The PDK used here is IHP SG13G2 with a modified .lib file: the timing, capacitance and power values were changed, while the .lef, .gds and wire RC files are unchanged. All results below are for the modified .lib, and differ from what the original PDK gives.

==> src/rtl/ram8_arbiter_pkg.sv <==
// rtl/ram8_arbiter_pkg.sv - state and owner encodings shared by the RAM8 arbiter files
package ram8_arbiter_pkg;

  typedef enum logic [1:0] {
    ST_IDLE   = 2'd0,
    ST_ACCESS = 2'd1,
    ST_DONE   = 2'd2
  } state_e;

  localparam logic OWN_A = 1'b0;
  localparam logic OWN_B = 1'b1;

endpackage

==> src/rtl/arb2_rr.sv <==
// rtl/arb2_rr.sv - combinational 2-way grant, round-robin or fixed A priority
// Optional feature macro: RAM8_ARB_FIXED_PRIO_EN (A always wins ties; last_i ignored)
module arb2_rr
  import ram8_arbiter_pkg::*;
(
  input  logic req_a_i,
  input  logic req_b_i,
  input  logic last_i,
  output logic valid_o,
  output logic owner_o
);

`ifdef RAM8_ARB_FIXED_PRIO_EN
  logic unused_last;
  assign unused_last = last_i;
`endif

  always_comb begin
    valid_o = req_a_i | req_b_i;
    owner_o = OWN_A;
    if (req_a_i && req_b_i) begin
`ifdef RAM8_ARB_FIXED_PRIO_EN
      owner_o = OWN_A;
`else
      owner_o = ~last_i;
`endif
    end else if (req_b_i) begin
      owner_o = OWN_B;
    end
  end

endmodule

==> src/rtl/ram8_arbiter.sv <==
// rtl/ram8_arbiter.sv - two-requester access controller for one RAM8 (IDLE/ACCESS/DONE sequencer)
// Optional feature macro: RAM8_ARB_FIXED_PRIO_EN (handled inside arb2_rr)
module ram8_arbiter
  import ram8_arbiter_pkg::*;
#(
  parameter int DATA_W = 16,
  parameter int ADDR_W = 3
) (
  input  logic              clk,
  input  logic              reset,
  input  logic              req_a,
  input  logic              we_a,
  input  logic [ADDR_W-1:0] addr_a,
  input  logic [DATA_W-1:0] wdata_a,
  output logic              gnt_a,
  output logic              done_a,
  output logic [DATA_W-1:0] rdata_a,
  input  logic              req_b,
  input  logic              we_b,
  input  logic [ADDR_W-1:0] addr_b,
  input  logic [DATA_W-1:0] wdata_b,
  output logic              gnt_b,
  output logic              done_b,
  output logic [DATA_W-1:0] rdata_b,
  output logic [DATA_W-1:0] ram_in,
  output logic              ram_load,
  output logic [ADDR_W-1:0] ram_addr,
  input  logic [DATA_W-1:0] ram_out
);

  state_e              state_q;
  logic                owner_q;
  logic                last_q;
  logic                we_q;
  logic [ADDR_W-1:0]   addr_q;
  logic [DATA_W-1:0]   wdata_q;
  logic                load_q;
  logic                gnt_a_q, gnt_b_q, done_a_q, done_b_q;
  logic [DATA_W-1:0]   rdata_a_q, rdata_b_q;

  logic                win_valid;
  logic                win_owner;
  logic                we_d;
  logic [ADDR_W-1:0]   addr_d;
  logic [DATA_W-1:0]   wdata_d;

  arb2_rr u_arb (
    .req_a_i (req_a),
    .req_b_i (req_b),
    .last_i  (last_q),
    .valid_o (win_valid),
    .owner_o (win_owner)
  );

  always_comb begin
    we_d    = (win_owner == OWN_B) ? we_b    : we_a;
    addr_d  = (win_owner == OWN_B) ? addr_b  : addr_a;
    wdata_d = (win_owner == OWN_B) ? wdata_b : wdata_a;
  end

  always_ff @(posedge clk) begin
    if (reset) begin
      state_q   <= ST_IDLE;
      owner_q   <= OWN_A;
      last_q    <= OWN_B;
      we_q      <= 1'b0;
      addr_q    <= '0;
      wdata_q   <= '0;
      load_q    <= 1'b0;
      gnt_a_q   <= 1'b0;
      gnt_b_q   <= 1'b0;
      done_a_q  <= 1'b0;
      done_b_q  <= 1'b0;
      rdata_a_q <= '0;
      rdata_b_q <= '0;
    end else begin
      gnt_a_q  <= 1'b0;
      gnt_b_q  <= 1'b0;
      done_a_q <= 1'b0;
      done_b_q <= 1'b0;
      load_q   <= 1'b0;
      case (state_q)
        ST_IDLE: begin
          if (win_valid) begin
            owner_q <= win_owner;
            last_q  <= win_owner;
            we_q    <= we_d;
            addr_q  <= addr_d;
            wdata_q <= wdata_d;
            load_q  <= we_d;
            gnt_a_q <= (win_owner == OWN_A);
            gnt_b_q <= (win_owner == OWN_B);
            state_q <= ST_ACCESS;
          end
        end
        ST_ACCESS: begin
          // RAM8 read is combinational, so ram_out is valid for addr_q by this edge
          if (!we_q && owner_q == OWN_A) rdata_a_q <= ram_out;
          if (!we_q && owner_q == OWN_B) rdata_b_q <= ram_out;
          done_a_q <= (owner_q == OWN_A);
          done_b_q <= (owner_q == OWN_B);
          state_q  <= ST_DONE;
        end
        ST_DONE: state_q <= ST_IDLE;
        default: state_q <= ST_IDLE;
      endcase
    end
  end

  // Reset gates load directly so a write caught mid-ACCESS never commits
  assign ram_load = load_q & ~reset;
  assign ram_addr = addr_q;
  assign ram_in   = wdata_q;
  assign gnt_a    = gnt_a_q;
  assign gnt_b    = gnt_b_q;
  assign done_a   = done_a_q;
  assign done_b   = done_b_q;
  assign rdata_a  = rdata_a_q;
  assign rdata_b  = rdata_b_q;

endmodule

==> config.mk <==
export PLATFORM = ihp-sg13g2
export DESIGN_NAME = ram8_arbiter
export DESIGN_NICKNAME = d
export VERILOG_FILES = /design/src/rtl/ram8_arbiter_pkg.sv /design/src/rtl/arb2_rr.sv /design/src/rtl/ram8_arbiter.sv
export SDC_FILE = /design/constraint.sdc
export NUM_CORES = 1
export LEC_CHECK = 0
export BUFFER_PORTS_ARGS = -buffer_cell sg13g2_buf_2
export CAP_MARGIN = 0
export CORE_UTILIZATION = 53
export CTS_BUF_LIST = sg13g2_buf_16
export DETAILED_ROUTE_END_ITERATION = 6
export GPL_ROUTABILITY_DRIVEN = 0
export GPL_TIMING_DRIVEN = 0
export LIB_FILES = /design/modified/sg13g2_stdcell_typ_1p20V_25C.lib
export MAX_ROUTING_LAYER = Metal4
export PLACE_DENSITY = 0.89
export SLEW_MARGIN = 20
export SYNTH_ARGS = -nofsm -noshare
export SYNTH_HDL_FRONTEND = slang
export SYNTH_SLANG_ARGS = --single-unit
==> constraint.sdc <==
create_clock -name clk -period 1.22 [get_ports clk]
set_input_delay 0.061 -clock clk [delete_from_list [all_inputs] [get_ports clk]]
set_output_delay 0.061 -clock clk [all_outputs]
set_load 0.03 [all_outputs]
==> ihp-sg13g2_excerpts/config.mk <==
# Some lines of ihp-sg13g2/config.mk
# The design's config.mk overrides what is set with ?=.
export DONT_USE_CELLS += \
sg13g2_lgcp_1 \
sg13g2_sighold \
sg13g2_slgcp_1 \
sg13g2_dfrbp_2
export IO_PLACER_V ?= Metal2
export IO_PLACER_H ?= Metal3
export MIN_ROUTING_LAYER    ?= Metal2
export MAX_ROUTING_LAYER    ?= Metal5
==> ihp-sg13g2_excerpts/tech.lef <==
# Some lines of ihp-sg13g2/lef/sg13g2_tech.lef
LAYER Metal2
  TYPE ROUTING ;
  DIRECTION VERTICAL ;
  PITCH 0.48 ;
  WIDTH 0.20 ;
END Metal2
LAYER Metal3
  TYPE ROUTING ;
  DIRECTION HORIZONTAL ;
  PITCH 0.42 ;
  WIDTH 0.20 ;
END Metal3
LAYER Metal4
  TYPE ROUTING ;
  DIRECTION VERTICAL ;
  PITCH 0.48 ;
  WIDTH 0.20 ;
END Metal4
LAYER Metal5
  TYPE ROUTING ;
  DIRECTION HORIZONTAL ;
  PITCH 0.42 ;
  WIDTH 0.20 ;
END Metal5
# Some lines of ihp-sg13g2/lef/sg13g2_stdcell.lef
SITE CoreSite
  CLASS CORE ;
  SIZE 0.48 BY 3.78 ;
END CoreSite
==> ihp-sg13g2_excerpts/setRC.tcl <==
# Some lines of ihp-sg13g2/setRC.tcl
# Resistance in kohm and capacitance in pF, per um of wire. Final timing uses extracted values instead.
set_layer_rc -layer Metal2 -resistance 2.53519E-03 -capacitance 1.69121E-04
set_layer_rc -layer Metal3 -resistance 1.54329E-03 -capacitance 1.82832E-04
set_layer_rc -layer Metal4 -resistance 6.31424E-04 -capacitance 1.66454E-04
set_layer_rc -layer Metal5 -resistance 6.84051E-04 -capacitance 8.57431E-05
set_wire_rc -signal -resistance 2.07259E-03 -capacitance 1.73072E-04
set_wire_rc -clock -resistance 2.48603E-03 -capacitance 1.44812E-04
==> ihp-sg13g2_excerpts/modified/cells.lib <==
/* modified .lib (not the original values) */
/* Excerpt of the modified library that the flow read. Cells: for some kinds of gate, the type with
   the most total area after synthesis of run 1. Some cells of the worst setup path after layout of
   run 1 are included. Some of that path's arcs have their delay table, with only the index points
   near the path's slews and loads. Where several tables fit an arc's edges, the slowest sets its
   delay; tables that set no delay on this path are left out. Further tables are examples, with
   their first few index points only. Everything else is left out. */
/* /design/modified/sg13g2_stdcell_typ_1p20V_25C.lib (modified) */
library (sg13g2_stdcell_typ_1p20V_25C) {
  delay_model : table_lookup;
  capacitive_load_unit (1,pf);
  leakage_power_unit : "1pW";
  time_unit : "1ns";
  voltage_unit : "1V";
  nom_voltage : 1.2;
  power_lut_template (POWER_7x7ds1) {
    variable_1 : input_transition_time;
    variable_2 : total_output_net_capacitance;
  }
  lu_table_template (TIMING_DELAY_7x7ds1) {
    variable_1 : input_net_transition;
    variable_2 : total_output_net_capacitance;
  }
  power_lut_template (passive_POWER_7x1ds1) {
    variable_1 : input_transition_time;
  }
  cell (sg13g2_a21oi_1) {
    area : 9.072;
    cell_leakage_power : 187.742;
    pin (Y) {
      direction : "output";
      function : "!((A1*A2)+B1)";
      max_capacitance : 0.3;
      internal_power () {
        related_pin : "B1";
        rise_power (POWER_7x7ds1) {
          index_1 ("0.0186, 0.0966, 0.174");
          index_2 ("0.001, 0.0234");
          values ( \
            "0.0015213, 0.00182483", \
            "0.00148097, 0.00165601", \
            "0.00158544, 0.00160408" \
          );
        }
      }
    }
    pin (A1) {
      direction : "input";
      capacitance : 0.00298378;
    }
    pin (A2) {
      direction : "input";
      capacitance : 0.003019;
    }
    pin (B1) {
      direction : "input";
      capacitance : 0.00284951;
    }
  }
  cell (sg13g2_a22oi_1) {
    area : 10.8486;
    pin (Y) {
      direction : "output";
      function : "!((A1*A2)+(B1*B2))";
      max_capacitance : 0.3;
      timing () {
        related_pin : "A2";
        timing_sense : negative_unate;
        timing_type : combinational;
        when : "(A1 * B1)";
        cell_fall (TIMING_DELAY_7x7ds1) {
          index_1 ("0.0966, 0.174, 0.3294");
          index_2 ("0.001, 0.0234, 0.039");
          values ( \
            "0.0699283, 0.160809, 0.218308", \
            "0.0882072, 0.189876, 0.249479", \
            "0.114327, 0.237945, 0.304356" \
          );
        }
      }
    }
    pin (A1) {
      direction : "input";
      capacitance : 0.00307257;
    }
    pin (A2) {
      direction : "input";
      capacitance : 0.00306473;
    }
    pin (B1) {
      direction : "input";
      capacitance : 0.00300749;
    }
    pin (B2) {
      direction : "input";
      capacitance : 0.00298524;
    }
  }
  cell (sg13g2_and3_1) {
    area : 12.7008;
    cell_leakage_power : 327.056;
    pin (X) {
      direction : "output";
      function : "(A*B*C)";
      max_capacitance : 0.3;
      timing () {
        related_pin : "B";
        timing_sense : positive_unate;
        timing_type : combinational;
        cell_rise (TIMING_DELAY_7x7ds1) {
          index_1 ("0.0966, 0.174, 0.3294");
          index_2 ("0.0234, 0.039");
          values ( \
            "0.13182, 0.160071", \
            "0.147462, 0.175776", \
            "0.171195, 0.199445" \
          );
        }
      }
    }
    pin (A) {
      direction : "input";
      capacitance : 0.00284001;
    }
    pin (B) {
      direction : "input";
      capacitance : 0.00281614;
    }
    pin (C) {
      direction : "input";
      capacitance : 0.00282518;
    }
  }
  cell (sg13g2_buf_1) {
    area : 7.2576;
    pin (X) {
      direction : "output";
      function : "A";
      max_capacitance : 0.3;
      timing () {
        related_pin : "A";
        timing_sense : positive_unate;
        timing_type : combinational;
        cell_rise (TIMING_DELAY_7x7ds1) {
          index_1 ("0.0186, 0.0966");
          index_2 ("0.039, 0.0648");
          values ( \
            "0.123935, 0.180039", \
            "0.150443, 0.206458" \
          );
        }
      }
    }
    pin (A) {
      direction : "input";
      capacitance : 0.00185598;
    }
  }
  cell (sg13g2_buf_8) {
    area : 23.5872;
    cell_leakage_power : 983.62;
    pin (X) {
      direction : "output";
      function : "A";
      max_capacitance : 2.4;
    }
    pin (A) {
      direction : "input";
      capacitance : 0.00702394;
    }
  }
  cell (sg13g2_dfrbpq_1) {
    area : 48.9888;
    cell_leakage_power : 1072.08;
    pin (Q) {
      direction : "output";
      function : "IQ";
      max_capacitance : 0.3;
      timing () {
        related_pin : "CLK";
        timing_sense : non_unate;
        timing_type : rising_edge;
        cell_fall (TIMING_DELAY_7x7ds1) {
          index_1 ("0.0186, 0.0966, 0.174");
          index_2 ("0.001, 0.0234");
          values ( \
            "0.141942, 0.192389", \
            "0.176542, 0.227105", \
            "0.199803, 0.250338" \
          );
        }
      }
    }
    pin (CLK) {
      direction : "input";
      capacitance : 0.00274198;
      internal_power () {
        rise_power (passive_POWER_7x1ds1) {
          index_1 ("0.0186, 0.0966");
          values ( \
            "0.0108259, 0.0104473" \
          );
        }
      }
    }
    pin (D) {
      direction : "input";
      capacitance : 0.00140542;
    }
    pin (RESET_B) {
      direction : "input";
      capacitance : 0.00503579;
    }
    ff (IQ,IQN) {
      clear : "RESET_B'";
      clocked_on : "CLK";
      next_state : "D";
    }
  }
  cell (sg13g2_inv_1) {
    area : 5.4432;
    cell_leakage_power : 122.856;
    pin (Y) {
      direction : "output";
      function : "!(A)";
      max_capacitance : 0.3;
      timing () {
        related_pin : "A";
        timing_sense : negative_unate;
        timing_type : combinational;
        cell_rise (TIMING_DELAY_7x7ds1) {
          index_1 ("0.0186, 0.0966");
          index_2 ("0.001, 0.0234");
          values ( \
            "0.0191252, 0.0789541", \
            "0.0370451, 0.118462" \
          );
        }
      }
    }
    pin (A) {
      direction : "input";
      capacitance : 0.00243733;
    }
  }
  cell (sg13g2_nand2_1) {
    area : 7.2576;
    cell_leakage_power : 173.866;
    pin (Y) {
      direction : "output";
      function : "!(A*B)";
      max_capacitance : 0.3;
      timing () {
        related_pin : "A";
        timing_sense : negative_unate;
        timing_type : combinational;
        cell_rise (TIMING_DELAY_7x7ds1) {
          index_1 ("0.0186, 0.0966, 0.174");
          index_2 ("0.001, 0.0234");
          values ( \
            "0.0152211, 0.0581964", \
            "0.0292828, 0.0867737", \
            "0.0363001, 0.109416" \
          );
        }
      }
      internal_power () {
        related_pin : "B";
        rise_power (POWER_7x7ds1) {
          index_1 ("0.0186, 0.0966, 0.174");
          index_2 ("0.001, 0.0234");
          values ( \
            "0.00195651, 0.00210449", \
            "0.0018035, 0.00196796", \
            "0.00192019, 0.0019061" \
          );
        }
      }
    }
    pin (A) {
      direction : "input";
      capacitance : 0.00317452;
    }
    pin (B) {
      direction : "input";
      capacitance : 0.00327593;
    }
  }
  cell (sg13g2_nor2b_1) {
    area : 9.072;
    cell_leakage_power : 246.188;
    pin (Y) {
      direction : "output";
      function : "!(A+!B_N)";
      max_capacitance : 0.3;
    }
    pin (A) {
      direction : "input";
      capacitance : 0.00280654;
    }
    pin (B_N) {
      direction : "input";
      capacitance : 0.00217529;
    }
  }
  cell (sg13g2_nor3_1) {
    area : 9.072;
    pin (Y) {
      direction : "output";
      function : "!(A+B+C)";
      max_capacitance : 0.3;
      timing () {
        related_pin : "A";
        timing_sense : negative_unate;
        timing_type : combinational;
        cell_rise (TIMING_DELAY_7x7ds1) {
          index_1 ("0.0186, 0.0966, 0.174");
          index_2 ("0.001, 0.0234");
          values ( \
            "0.0690899, 0.248042", \
            "0.092106, 0.272686", \
            "0.106084, 0.292215" \
          );
        }
      }
    }
    pin (A) {
      direction : "input";
      capacitance : 0.00289054;
    }
    pin (B) {
      direction : "input";
      capacitance : 0.00290137;
    }
    pin (C) {
      direction : "input";
      capacitance : 0.00278281;
    }
  }
  cell (sg13g2_or2_1) {
    area : 9.072;
    cell_leakage_power : 271.152;
    pin (X) {
      direction : "output";
      function : "(A+B)";
      max_capacitance : 0.3;
      timing () {
        related_pin : "A";
        timing_sense : positive_unate;
        timing_type : combinational;
        cell_rise (TIMING_DELAY_7x7ds1) {
          index_1 ("0.0186, 0.0966, 0.174");
          index_2 ("0.001, 0.0234");
          values ( \
            "0.0315654, 0.068511", \
            "0.052377, 0.0896157", \
            "0.0657983, 0.103524" \
          );
        }
      }
    }
    pin (A) {
      direction : "input";
      capacitance : 0.00241938;
    }
    pin (B) {
      direction : "input";
      capacitance : 0.00225118;
    }
  }
  cell (sg13g2_tiehi) {
    area : 7.2576;
    cell_leakage_power : 76.0666;
    pin (L_HI) {
      direction : "output";
      function : "1";
    }
  }
}
The following results are with the modified .lib, not the original.
After elaboration in Yosys (flattened, before gate mapping)
Cells that the tools add are included.
Word-level totals
  register bits after elaboration: 61
  input bits: 60
  output and inout port bits: 56
  word-level logic and storage cells: 41
Operators by class
  equality and inequality tests: 2
  muxes and demuxes: 7
  bitwise operators: 9
  reduce and logical (&&, ||, !) cells: 10
Operators with widths (number)
  two-way mux 16 bit: 1
  NOT 1 bit: 7
  AND reduction 2 bit: 3
  case mux 2 bit (2 select lines): 1
  logical AND 1 bit: 3
  two-way mux 1 bit: 3
  two-way mux 3 bit: 1
  OR reduction 3 bit: 1
  equality test 2 x 1 -> 1 bit, second input constant: 1
  logical NOT 2 bit: 1
  two-way mux 2 bit: 1
  inequality test 2 x 1 -> 1 bit, second input constant: 1
  OR reduction 2 bit: 1
  bitwise AND 1 bit: 1
  logical NOT 1 bit: 1
  OR 1 bit: 1

Longest topological paths before layout
Gate-level depths: netlist of run 1.
  depth after elaboration: 3
  depth in mapped cells: 6
  mapped depth without buffers: 4

Modules after synthesis
Synthesis of run 1 repeated with hierarchy kept, for this count alone.
Second synthesis, totals
  cells, all modules: 261
  area, all modules: 5236.3 um^2
By module, submodules not included
  ram8_arbiter: instances 1, cells an instance 258, area each 5201.8 um^2, sequential area each 2988.3 um^2
  arb2_rr: instances 1, cells an instance 3, area each 34.5 um^2, sequential area each 0.0 um^2

Worst setup path before layout of run 1
No wires, ideal clock.
  path kind: reg2reg
  start: register state_q[0]
  end: register rdata_a_q[0], in the netlist rdata_a[0]
  library setup time: 0.116 ns
  data arrival time: 0.597 ns
  required time: 1.104 ns
  setup slack: 0.508 ns
  cell stages (with the launch flop): 7
  path buffers: 2
  clock period less this slack: 0.712 ns
  cell sequence: dfrbpq_1 > nor2b_1 > nand3b_1 > buf_2 > buf_4 > nand2_1 > a21oi_2
On the way
  cells in the longest elaborated chain, start to end: 2
Ends and longest elaborated chain
  from (decl): line ram8_arbiter.sv:31  | state_e state_q;
  from (signal assigned): line ram8_arbiter.sv:63  | state_q <= ST_IDLE;
  from (signal assigned): line ram8_arbiter.sv:93  | state_q <= ST_ACCESS;
  from (signal assigned): line ram8_arbiter.sv:102  | state_q <= ST_DONE;
  equality test 2 x 1 -> 1 bit: line ram8_arbiter.sv:82  | case (state_q)
  AND reduction 2 bit (no line)
  to (signal assigned): line ram8_arbiter.sv:98  | if (!we_q && owner_q == OWN_A) rdata_a_q <= ram_out;
  to (decl): line ram8_arbiter.sv:39  | logic [DATA_W-1:0] rdata_a_q, rdata_b_q;
Every way passes these cells.
A chain may end at the register's enable or synchronous reset.

Worst setup path in the final report of run 1
  start: register state_q[0]
  end: register wdata_q[9], in the netlist ram_in[9]
On the way
  cells in the longest elaborated chain, start to end: 2
Ends and longest elaborated chain
  logical NOT 2 bit: line ram8_arbiter.sv:82
  AND reduction 2 bit (no line)
  to (signal assigned): line ram8_arbiter.sv:89  | wdata_q <= wdata_d;
  to (decl): line ram8_arbiter.sv:36  | logic [DATA_W-1:0] wdata_q;
Every way passes these cells.

Cells and area after synthesis of run 1, for the excerpt's cell types
Cells by type
  dfrbpq_1: number 61, area 2988.3 um^2
  nand2_1: number 105, area 762.0 um^2
  a21oi_1: number 24, area 217.7 um^2
  a22oi_1: number 20, area 217.0 um^2
  buf_8: number 7, area 165.1 um^2
  buf_1: number 4, area 29.0 um^2
  nor2b_1: number 3, area 27.2 um^2
  nor3_1: number 3, area 27.2 um^2
  and3_1: number 2, area 25.4 um^2
  inv_1: number 3, area 16.3 um^2
  or2_1: number 1, area 9.1 um^2
  tiehi: number 1, area 7.3 um^2
  types not in the excerpt (11): number 25, area 304.8 um^2
  total: number 259, area 4796.5 um^2

Cell delays on the worst setup path of the routed design of run 1
Extracted parasitics: loads include the wires, and delays are computed at the effective capacitance, not at the whole load.
Start of the path
  path kind: reg2reg
  clock arrival at the launching flip-flop: 0.1416 ns
Arc by arc
  dfrbpq_1: pins CLK -> Q, edge in and out rise -> fall, input wire delay 0.0000 ns, input slew 0.0162 ns, fanout 4, load 0.0197 pF, arc delay 0.1828 ns
  nor3_1: pins A -> Y, edge in and out fall -> rise, input wire delay 0.0002 ns, input slew 0.0626 ns, fanout 3, load 0.0164 pF, arc delay 0.2054 ns
  and3_1: pins B -> X, edge in and out rise -> rise, input wire delay 0.0002 ns, input slew 0.2107 ns, fanout 4, load 0.0260 pF, arc delay 0.1576 ns
  buf_8: pins A -> X, edge in and out rise -> rise, input wire delay 0.0002 ns, input slew 0.0756 ns, fanout 3, load 0.0157 pF, arc delay 0.0696 ns
  buf_1: pins A -> X, edge in and out rise -> rise, input wire delay 0.0000 ns, input slew 0.0186 ns, fanout 8, load 0.0435 pF, arc delay 0.1333 ns
  a22oi_1: pins A2 -> Y, edge in and out rise -> fall, input wire delay 0.0006 ns, input slew 0.1422 ns, fanout 1, load 0.0077 pF, arc delay 0.1098 ns
  nand2_1: pins A -> Y, edge in and out fall -> rise, input wire delay 0.0001 ns, input slew 0.0712 ns, fanout 1, load 0.0030 pF, arc delay 0.0295 ns
At the end point
  data arrival time: 1.0310 ns
  required time: 1.2548 ns
  setup slack: 0.2238 ns

The following results are with the modified .lib, not the original.
==> results.json, run 1 <==
{
  "status": "finished, violations left",
  "failed_checks": "max-fanout violations",
  "ys_ff_latch": 61,
  "sequential_cell_area_um2": 2990,
  "drive_above_1_share_pct": 33.5,
  "synth_top_area_share_pct": 62.3,
  "clkTransAtPathRegs_ps": 20,
  "cts_root_buffer": "buf_16",
  "vias_per_cell": 5.00,
  "die_x_um": 130,
  "hpwl_um": 8520,
  "drv_fanout": 1,
  "start_util_pct": 55.9,
  "worstRegToRegCells": 6,
  "layout.nets": 527,
  "min_period_over_period_pct": 81.7,
  "rrSetupSlack_ps": 220,
  "fillers": 300,
  "fin_util_pct": 83.5,
  "setup_viol": 0,
  "p_per_area_nw_per_um2": 736,
  "cp-start-kind": "flip-flop",
  "reg2reg_from": "state_q[0]",
  "hold-path-endpoint": "rdata_b[2]",
  "ys_warn_count": 1,
  "metal2_length_um": 5820,
  "grt_pass1_wl_um": 17300,
  "wl_per_cell_um": 23.4,
  "die-area_um2": 16900,
  "final_hold_viol_count": 0,
  "ir_drop_mv": 20.9,
  "clock_latency_ps": 150,
  "regToRegEndpoint": "ram_in[9]",
  "post-cts-setup-buffer-count": 0,
  "fp.coreArea_um2": 8580,
  "leakagePower_nw": 243,
  "metal4_length_um": 234,
  "post-route-min-period_ps": 996,
  "clock_path_buffers": 2,
  "num_rows": 24,
  "ctsResizeCount": 0,
  "grt_pass1_vias": 2559,
  "synthFlopType": "dfrbpq_1",
  "wl_metal3_um": 4880,
  "grt-ovfl-total": 0,
  "critical_path_class": "flip-flop to flip-flop",
  "grt_use_total_pct": 12.9,
  "insertedDiodeCount": 0,
  "slew_violations": 0,
  "worst_slew_pin_slew_ps": 271,
  "ys_types": 23,
  "synth_commonest_cells": "nand2_1 (105), dfrbpq_1 (61), a21oi_1 (24)",
  "ctsHoldBuffers": 0,
  "antenna_found_initial": 0,
  "yosysMostFrequentCell": "nand2_1",
  "min_path_type": "input pin to flip-flop",
  "fmax_mhz": 1000,
  "rsz0062_at_grt": "false",
  "yosys.area.top_type": "dfrbpq_1",
  "relSlewSlack_pct": 89.2,
  "netlist_area_um2": 4800,
  "ant_nets": 0,
  "fin_setup_tns_ps": 0,
  "cts_tree": "built",
  "htree_levels": 4,
  "end_kind": "flip-flop",
  "grt_max_degree": 17,
  "crit_required_ps": 1250,
  "ys_top_cells_by_area": "dfrbpq_1 (62%), nand2_1 (16%), a21oi_1 (4.5%), a22oi_1 (4.5%), buf_8 (3.4%)",
  "firstDrtPassIters": 4,
  "cts_made_buffers": 17,
  "die_h_um": 130,
  "drtIter0Drc": 140,
  "area_growth_pct": 49.4,
  "min_path_cells": 3,
  "synthCells": 259,
  "cp_max_fo": 8,
  "hp-start": "ram_out[2]",
  "synth_seq_area_share_pct": 62.3,
  "io_pins": 116,
  "avgSynthCellArea_um2": 18.5,
  "io_buffers": 115,
  "drt-total-wl_um": 10900,
  "drc_errors": 0,
  "drv_cap": 0,
  "taps": 0,
  "cts.sinks": 61,
  "multi_input_area_um2": 1540,
  "arrival_ps": 1030,
  "vias": 2341,
  "fin_skew_ps": 14.4
}
worst max-delay path by stage:
stage,start,end
5_1_grt,state_q[1],ram_addr[1]
3_3_place_gp,state_q[1],rdata_a[15]
4_1_cts,state_q[1],rdata_a[5]
6_report,state_q[0],ram_in[9]
2_1_floorplan,state_q[0],rdata_a[0]
3_5_place_dp,state_q[1],rdata_a[5]
cell type report:
class / instances / share of cell area (%)
Clock inverter: 3 / 0.228
Buffer: 16 / 3.42
Clock buffer: 17 / 10.8
Timing Repair Buffer: 129 / 16.0
Sequential cell: 61 / 41.7
Inverter: 3 / 0.228
Multi-Input combinational cell: 178 / 21.5
Tie cell: 61 / 6.18
placed cells by master (no fill, tap or decap), drive strengths merged:
cell type / instances
tiehi: 61
buf: 162
a21oi: 34
nor3: 4
nor2b: 3
nand3b: 1
or2: 1
inv: 6
nand2: 106
nor2: 2
and3: 2
a21o: 1
and2: 2
a22oi: 20
nand2b: 2
dfrbpq: 61
critical path, stage by stage (launching register included):
cell      delay [ps]
dfrbpq_1         180
nor3_1           210
and3_1           160
buf_8             70
buf_1            130
a22oi_1          110
nand2_1           30
per-stage QoR:
step           hold WS, ps  total power [mW]  instance area, µm²  std cells  setup WS [ps]
6_report              52.9              5.27                7170        468            224
5_1_grt               37.6              5.44                7170        468            141
4_1_cts               49.3              5.31                7170        468            228
3_5_place_dp           203              3.31                6380        448            232
3_3_place_gp           202              3.28                6280        434            416
2_1_floorplan          145              3.13                5230        319            508
state kept, by name, indices dropped and copies added (netlist names), 2 cells and up:
| signal | cells |
|---|---|
| ram_in | 16 |
| rdata_a | 16 |
| rdata_b | 16 |
| ram_addr | 3 |
| state_q | 2 |
metal layers:
layer   track usage [%]  share of wire [%]  up-vias
Metal1                -                  -     1267
Metal4           0.0551                2.1        0
Metal3             14.4                 45       45
Metal2             23.8                 53     1029
Metal5                -                  0        -
power by group:
part	switching [mW]	internal (mW)
registers	0.0425	2.82
clock network	0.636	1.33
logic	0.302	0.141
total	0.980	4.29
kinds of logic after synthesis:
family	Yosys count	synth area share (%)
AO/OA/AOI/OAI	55	12.4
AND/OR/NAND/NOR	123	19.7
flip-flops	61	62.3
other	1	0.151
buffers and inverters	19	5.45
Note: power is estimated with default switching activity, not from simulation.
==> inputs of run 2 (changes only) <==
ABC_AREA = 1   (was not set)
CORE_UTILIZATION = 46   (was 53)
PLACE_DENSITY = 0.8   (was 0.89)
clock period = 0.9 ns   (was 1.22 ns; I/O delays follow)
The following results are with the modified .lib, not the original.
==> run 2 against run 1 <==
Against the previous run:
- the flow still finishes with violations (max-fanout violations)
- synthesized cell count grew 30%
- power grew 41%
- register-to-register slack lost 170 ps
- clock skew shrank 10 ps
- core utilization shrank 14 points
- clock-buffer cell count is the same
- global-route usage shrank 1.3 points
- largest power group unchanged
==> results.json, run 2 <==
{
  "cp_common_cell": "buf_4",
  "drc_errors": 0,
  "ys_top_cells_by_area": "dfrbpq_1 (56%), nand2_1 (13%), nor2_1 (5.0%), nand3_1 (4.2%), nand2b_1 (3.9%)",
  "drv_cap": 0,
  "ant_nets": 0,
  "ir_drop_mv": 8.81,
  "min_period_over_period_pct": 94.0,
  "layout.nets": 620,
  "die-area_um2": 20500,
  "post-route-min-period_ps": 846,
  "num_rows": 28,
  "worst_slew_pin_slew_ps": 159,
  "drtIter0Drc": 182,
  "regToRegEndpoint": "rdata_b[8]",
  "taps": 0,
  "cp_slowest_cell": "dfrbpq_2",
  "cts_tree": "built",
  "metal4_length_um": 339,
  "worstRegToRegCells": 11,
  "synth_seq_area_share_pct": 55.6,
  "hp-start": "reset",
  "grt_use_total_pct": 11.6,
  "min_path_cells": 2,
  "grt_max_degree": 17,
  "arrival_ps": 880,
  "netSwitchingFraction_pct": 20.2,
  "multi_input_area_um2": 1930,
  "final_common_cell": "buf_2",
  "relSlewSlack_pct": 93.6,
  "crit_required_ps": 930,
  "cts_made_buffers": 17,
  "cp_max_fo": 8,
  "avgSynthCellArea_um2": 16.0,
  "worst_slack_ps": 54.2,
  "setup_viol": 0,
  "leakagePower_nw": 416,
  "fp.coreArea_um2": 11400,
  "metal2_length_um": 6850,
  "synth_commonest_cells": "nand2_1 (95), dfrbpq_1 (61), nor2_1 (37)",
  "hold-path-endpoint": "state_q[0]",
  "insertedDiodeCount": 0,
  "ys_ff_latch": 61,
  "vias": 2756,
  "grt_pass1_wl_um": 18600,
  "reg2reg_from": "state_q[0]",
  "fin_setup_tns_ps": 0,
  "wl_per_cell_um": 22.4,
  "drt-total-wl_um": 12600,
  "ys_types": 21,
  "netlist_area_um2": 5370,
  "die_x_um": 143,
  "p_per_area_nw_per_um2": 940,
  "pre_cts_slack_ps": -106,
  "ctsHoldBuffers": 0,
  "p_int_mw": 5.92,
  "cp_slowest_stage_delay_ps": 160,
  "clkTransAtPathRegs_ps": 20,
  "cts.sinks": 61,
  "yosysMostFrequentCell": "nand2_1",
  "sequential_cell_area_um2": 2990,
  "grt_pass1_vias": 2853,
  "grt-ovfl-total": 0,
  "clock_path_buffers": 2,
  "pwr-share-clk_pct": 36.5,
  "synth_top_area_share_pct": 55.6,
  "start_util_pct": 47.2,
  "slew_violations": 0,
  "worstPathCellList": "inv_2 > nor2_2 > buf_8 > buf_4 > nand2_2 > buf_4 > inv_8 > buf_16 > buf_4 > nor2_1 > nor2_1",
  "wl_metal3_um": 5410,
  "critical_path_class": "flip-flop to flip-flop",
  "hpwl_um": 9880,
  "vias_per_cell": 4.91,
  "synthCells": 336,
  "fin_util_pct": 69.4,
  "failed_checks": "max-fanout violations",
  "firstDrtPassIters": 4,
  "power_switching_mw": 1.50,
  "combinationalPowerShare_pct": 11.2,
  "io_buffers": 114,
  "io_pins": 116,
  "final_hold_viol_count": 0,
  "fillers": 541,
  "cp-start-kind": "flip-flop",
  "antenna_found_initial": 0,
  "drive_above_1_share_pct": 30.3,
  "min_path_type": "input pin to flip-flop",
  "clock_latency_ps": 140,
  "die_h_um": 143,
  "fmax_mhz": 1180,
  "yosys.area.top_type": "dfrbpq_1",
  "synthFlopType": "dfrbpq_1",
  "end_kind": "flip-flop",
  "p_seq_share_pct": 52.3,
  "drv_fanout": 1,
  "rsz0062_at_grt": "false",
  "final_cell_mix": "buf_2 (127), nand2_1 (94), tiehi (61)",
  "ys_warn_count": 1,
  "power.total_mw": 7.42,
  "htree_levels": 4,
  "cts_root_buffer": "buf_16",
  "rrSetupSlack_ps": 50,
  "routed.top_layer": "Metal4",
  "status": "finished, violations left",
  "fin_skew_ps": 4.30,
  "area_growth_pct": 47.1
}
run 2: worst max-delay path by stage:
stage                    start           to  slack (ps)  cells past startpoint
detailed placement  state_q[0]   rdata_b[8]        -110                     10
global placement       owner_q   rdata_b[9]         180                      6
finish              state_q[0]   rdata_b[8]          50                     11
global route        state_q[0]   rdata_a[6]           4                      8
floorplan              owner_q  rdata_b[10]         250                      6
CTS                       we_q  rdata_a[13]          10                      5
run 2: cell families (layout without fill, tap and decap cells):
| group | after synthesis | after routing | share of synthesized area (%) |
|---|---|---|---|
| AO/OA/AOI/OAI | 34 | 34 | 5.74 |
| buffers and inverters | 39 | 204 | 8.41 |
| flip-flops | 61 | 61 | 55.6 |
| other | 1 | 61 | 0.135 |
| AND/OR/NAND/NOR | 201 | 201 | 30.1 |
run 2: final cells by class:
| type | instances | share of cell area, % |
|---|---|---|
| clock inverters | 3 | 0.207 |
| multi-input cells | 235 | 24.5 |
| tie cells | 61 | 5.60 |
| clock buffers | 17 | 9.76 |
| inverters | 19 | 1.54 |
| flip-flops and latches | 61 | 37.9 |
| repair buffers | 145 | 16.4 |
| plain buffers | 20 | 4.18 |
run 2: metrics by stage:
stage | cell area (µm²) | hold WS (ps) | instances
global placement | 6840 | 190 | 510
global route | 7900 | 46.6 | 561
CTS | 7800 | 44.6 | 552
detailed placement | 6990 | 194 | 531
finish | 7900 | 50.6 | 561
floorplan | 5810 | 112 | 396
run 2: layer usage:
layer,vias to the layer above,global-route usage [%]
Metal2,1183,21.4
Metal4,0,0.0456
Metal1,1512,-
Metal3,61,12.9
Metal5,-,-
run 2: power by group through the flow:
stage / clock, mW / combinational [mW] / sequential [mW]
after CTS: 2.76 / 0.809 / 3.88
after floorplan: 0 / 0.373 / 4.03
after detailed placement: 0 / 0.798 / 3.90
final: 2.71 / 0.829 / 3.88
after global placement: 0 / 0.756 / 3.89
after global routing: 2.86 / 0.922 / 3.90
run 2: timing repair:
action,4_1_cts,5_1_grt
setup buffers,1,9
gates resized for setup,7,8
pin swaps,1,2
setup endpoints to repair,32,34
run 2: worst max-delay path: cells and delay by family (launching register included):
family        cells  cell delay, ps
flops             1             160
buf+inv           7             380
simple gates      4             180
==> inputs of run 3 (changes only) <==
==> constraint.sdc (replaced) <==
create_clock -name clk -period 0.9 [get_ports clk]
set_input_delay 0.135 -clock clk [delete_from_list [all_inputs] [get_ports clk]]
set_output_delay 0.135 -clock clk [all_outputs]
set_load 0.03 [all_outputs]
The following results are with the modified .lib, not the original.
==> run 3 against run 2 <==
Against the previous run:
- the flow still finishes with violations (max-fanout violations)
- combinational power is 0.5% higher
- cell count did not move
- clock skew about the same
- critical endpoint unchanged
- worst hold slack improved by 90 ps
- sequential cell count unchanged
- worst setup slack barely moved
- critical path type unchanged
==> results.json, run 3 (same netlist as run 2, synthesis figures left out) <==
{
  "status": "finished, violations left",
  "failed_checks": "max-fanout violations",
  "ir_drop_mv": 10.5,
  "wl_per_cell_um": 22.4,
  "setup_viol": 0,
  "taps": 0,
  "drv_fanout": 1,
  "slew_violations": 0,
  "cp_common_cell": "buf_4",
  "sequential_cell_area_um2": 2990,
  "drt-total-wl_um": 12600,
  "rsz0062_at_grt": "false",
  "start_util_pct": 47.2,
  "area_growth_pct": 47.4,
  "grt_pass1_wl_um": 18700,
  "num_rows": 28,
  "worstRegToRegCells": 11,
  "final_cell_mix": "buf_2 (128), nand2_1 (94), tiehi (61)",
  "worstPathCellList": "inv_2 > nor2_2 > buf_8 > buf_4 > nand2_2 > buf_4 > inv_8 > buf_16 > buf_4 > nor2_1 > nor2_1",
  "vias": 2742,
  "cts_root_buffer": "buf_16",
  "cp_slowest_stage_delay_ps": 160,
  "cts_made_buffers": 17,
  "antenna_found_initial": 0,
  "firstDrtPassIters": 4,
  "cp_slowest_cell": "dfrbpq_2",
  "power.total_mw": 7.42,
  "drv_cap": 0,
  "io_buffers": 114,
  "crit_required_ps": 930,
  "min_path_cells": 2,
  "drtIter0Drc": 184,
  "fp.coreArea_um2": 11400,
  "htree_levels": 4,
  "crit_path_start": "state_q[0]",
  "crit_end": "rdata_b[8]",
  "grt_pass1_vias": 2855,
  "ctsHoldBuffers": 0,
  "insertedDiodeCount": 0,
  "die-area_um2": 20500,
  "min_period_over_period_pct": 94.0,
  "clock_path_buffers": 2,
  "layout.nets": 620,
  "cts_tree": "built",
  "die_h_um": 143,
  "reg2reg_from": "state_q[0]",
  "hp-start": "reset",
  "ant_nets": 0,
  "rrSetupSlack_ps": 50,
  "critical_path_class": "flip-flop to flip-flop",
  "leakagePower_nw": 415,
  "grt_use_total_pct": 11.6,
  "fmax_mhz": 1180,
  "post-route-min-period_ps": 846,
  "final_common_cell": "buf_2",
  "cp_max_fo": 8,
  "p_per_area_nw_per_um2": 937,
  "relSlewSlack_pct": 93.6,
  "arrival_ps": 880,
  "io_pins": 116,
  "fillers": 540,
  "worst_slew_pin_slew_ps": 161,
  "multi_input_area_um2": 1930,
  "clock_latency_ps": 140,
  "clkTransAtPathRegs_ps": 20,
  "min_path_type": "input pin to flip-flop",
  "grt_max_degree": 17,
  "vias_per_cell": 4.89,
  "die_x_um": 143,
  "critPathBufInv": 7,
  "cp.depth": 11,
  "final_hold_viol_count": 0,
  "fin_skew_ps": 4.16,
  "end_kind": "flip-flop",
  "drc_errors": 0,
  "cpLargestDelayFamily": "buffers and inverters",
  "hpwl_um": 9880,
  "cts.sinks": 61,
  "cp-start-kind": "flip-flop",
  "grt-ovfl-total": 0,
  "regToRegEndpoint": "rdata_b[8]",
  "fin_setup_tns_ps": 0,
  "drive_above_1_share_pct": 30.8
}
-- run 3: worst min path at each step --
stage                     slack [ps]          end
after floorplan                  200   state_q[0]
after CTS                        130   state_q[0]
after global routing             140  rdata_a[10]
after detailed placement         240  ram_addr[2]
final                            140   state_q[0]
after global placement           230  ram_addr[2]
-- run 3: area by class of cell --
cell class              count  area share, %
plain buffers              20           4.19
clock buffers              17           9.74
clock inverters             3          0.206
inverters                  19           1.54
multi-input cells         235           24.4
flip-flops and latches     61           37.8
tie cells                  61           5.59
repair buffers            145           16.5
-- run 3: where the power goes --
part           switching (mW)  internal (mW)
combinational           0.544          0.288
clock                   0.895           1.81
sequential             0.0550           3.83
total                    1.49           5.93
-- run 3: metal layers --
metal / share of wire, % / track usage, % / vias to the layer above / wire length, µm
Metal2: 54 / 21.5 / 1171 / 6800
Metal5: 0 / - / - / 0
Metal3: 43 / 12.9 / 59 / 5380
Metal1: - / - / 1512 / -
Metal4: 3.1 / 0.0456 / 0 / 391
-- run 3: through the flow --
step	std cells	util, %	instance area, µm²	worst slack, ps	hold slack, ps
6_report	561	69.6	7920	54.2	140
5_1_grt	561	69.6	7920	4.41	137
4_1_cts	552	68.6	7800	1.67	135
3_5_place_dp	531	61.4	6990	-106	237
3_3_place_gp	510	60.1	6840	83.4	233
2_1_floorplan	396	-	5810	247	202
-- run 3: what timing repair did --
action                     in CTS  in global routing
setup buffers                   1                  9
resized for setup               9                 11
setup endpoints to repair      33                 35
pin swaps                       1                  2
-- run 3: worst register-to-register path, stage by stage, from the launching register on --
cell	delay (ps)
dfrbpq_2	160
inv_2	20
nor2_2	50
buf_8	60
buf_4	80
nand2_2	40
buf_4	70
inv_8	30
buf_16	50
buf_4	70
nor2_1	40
nor2_1	50
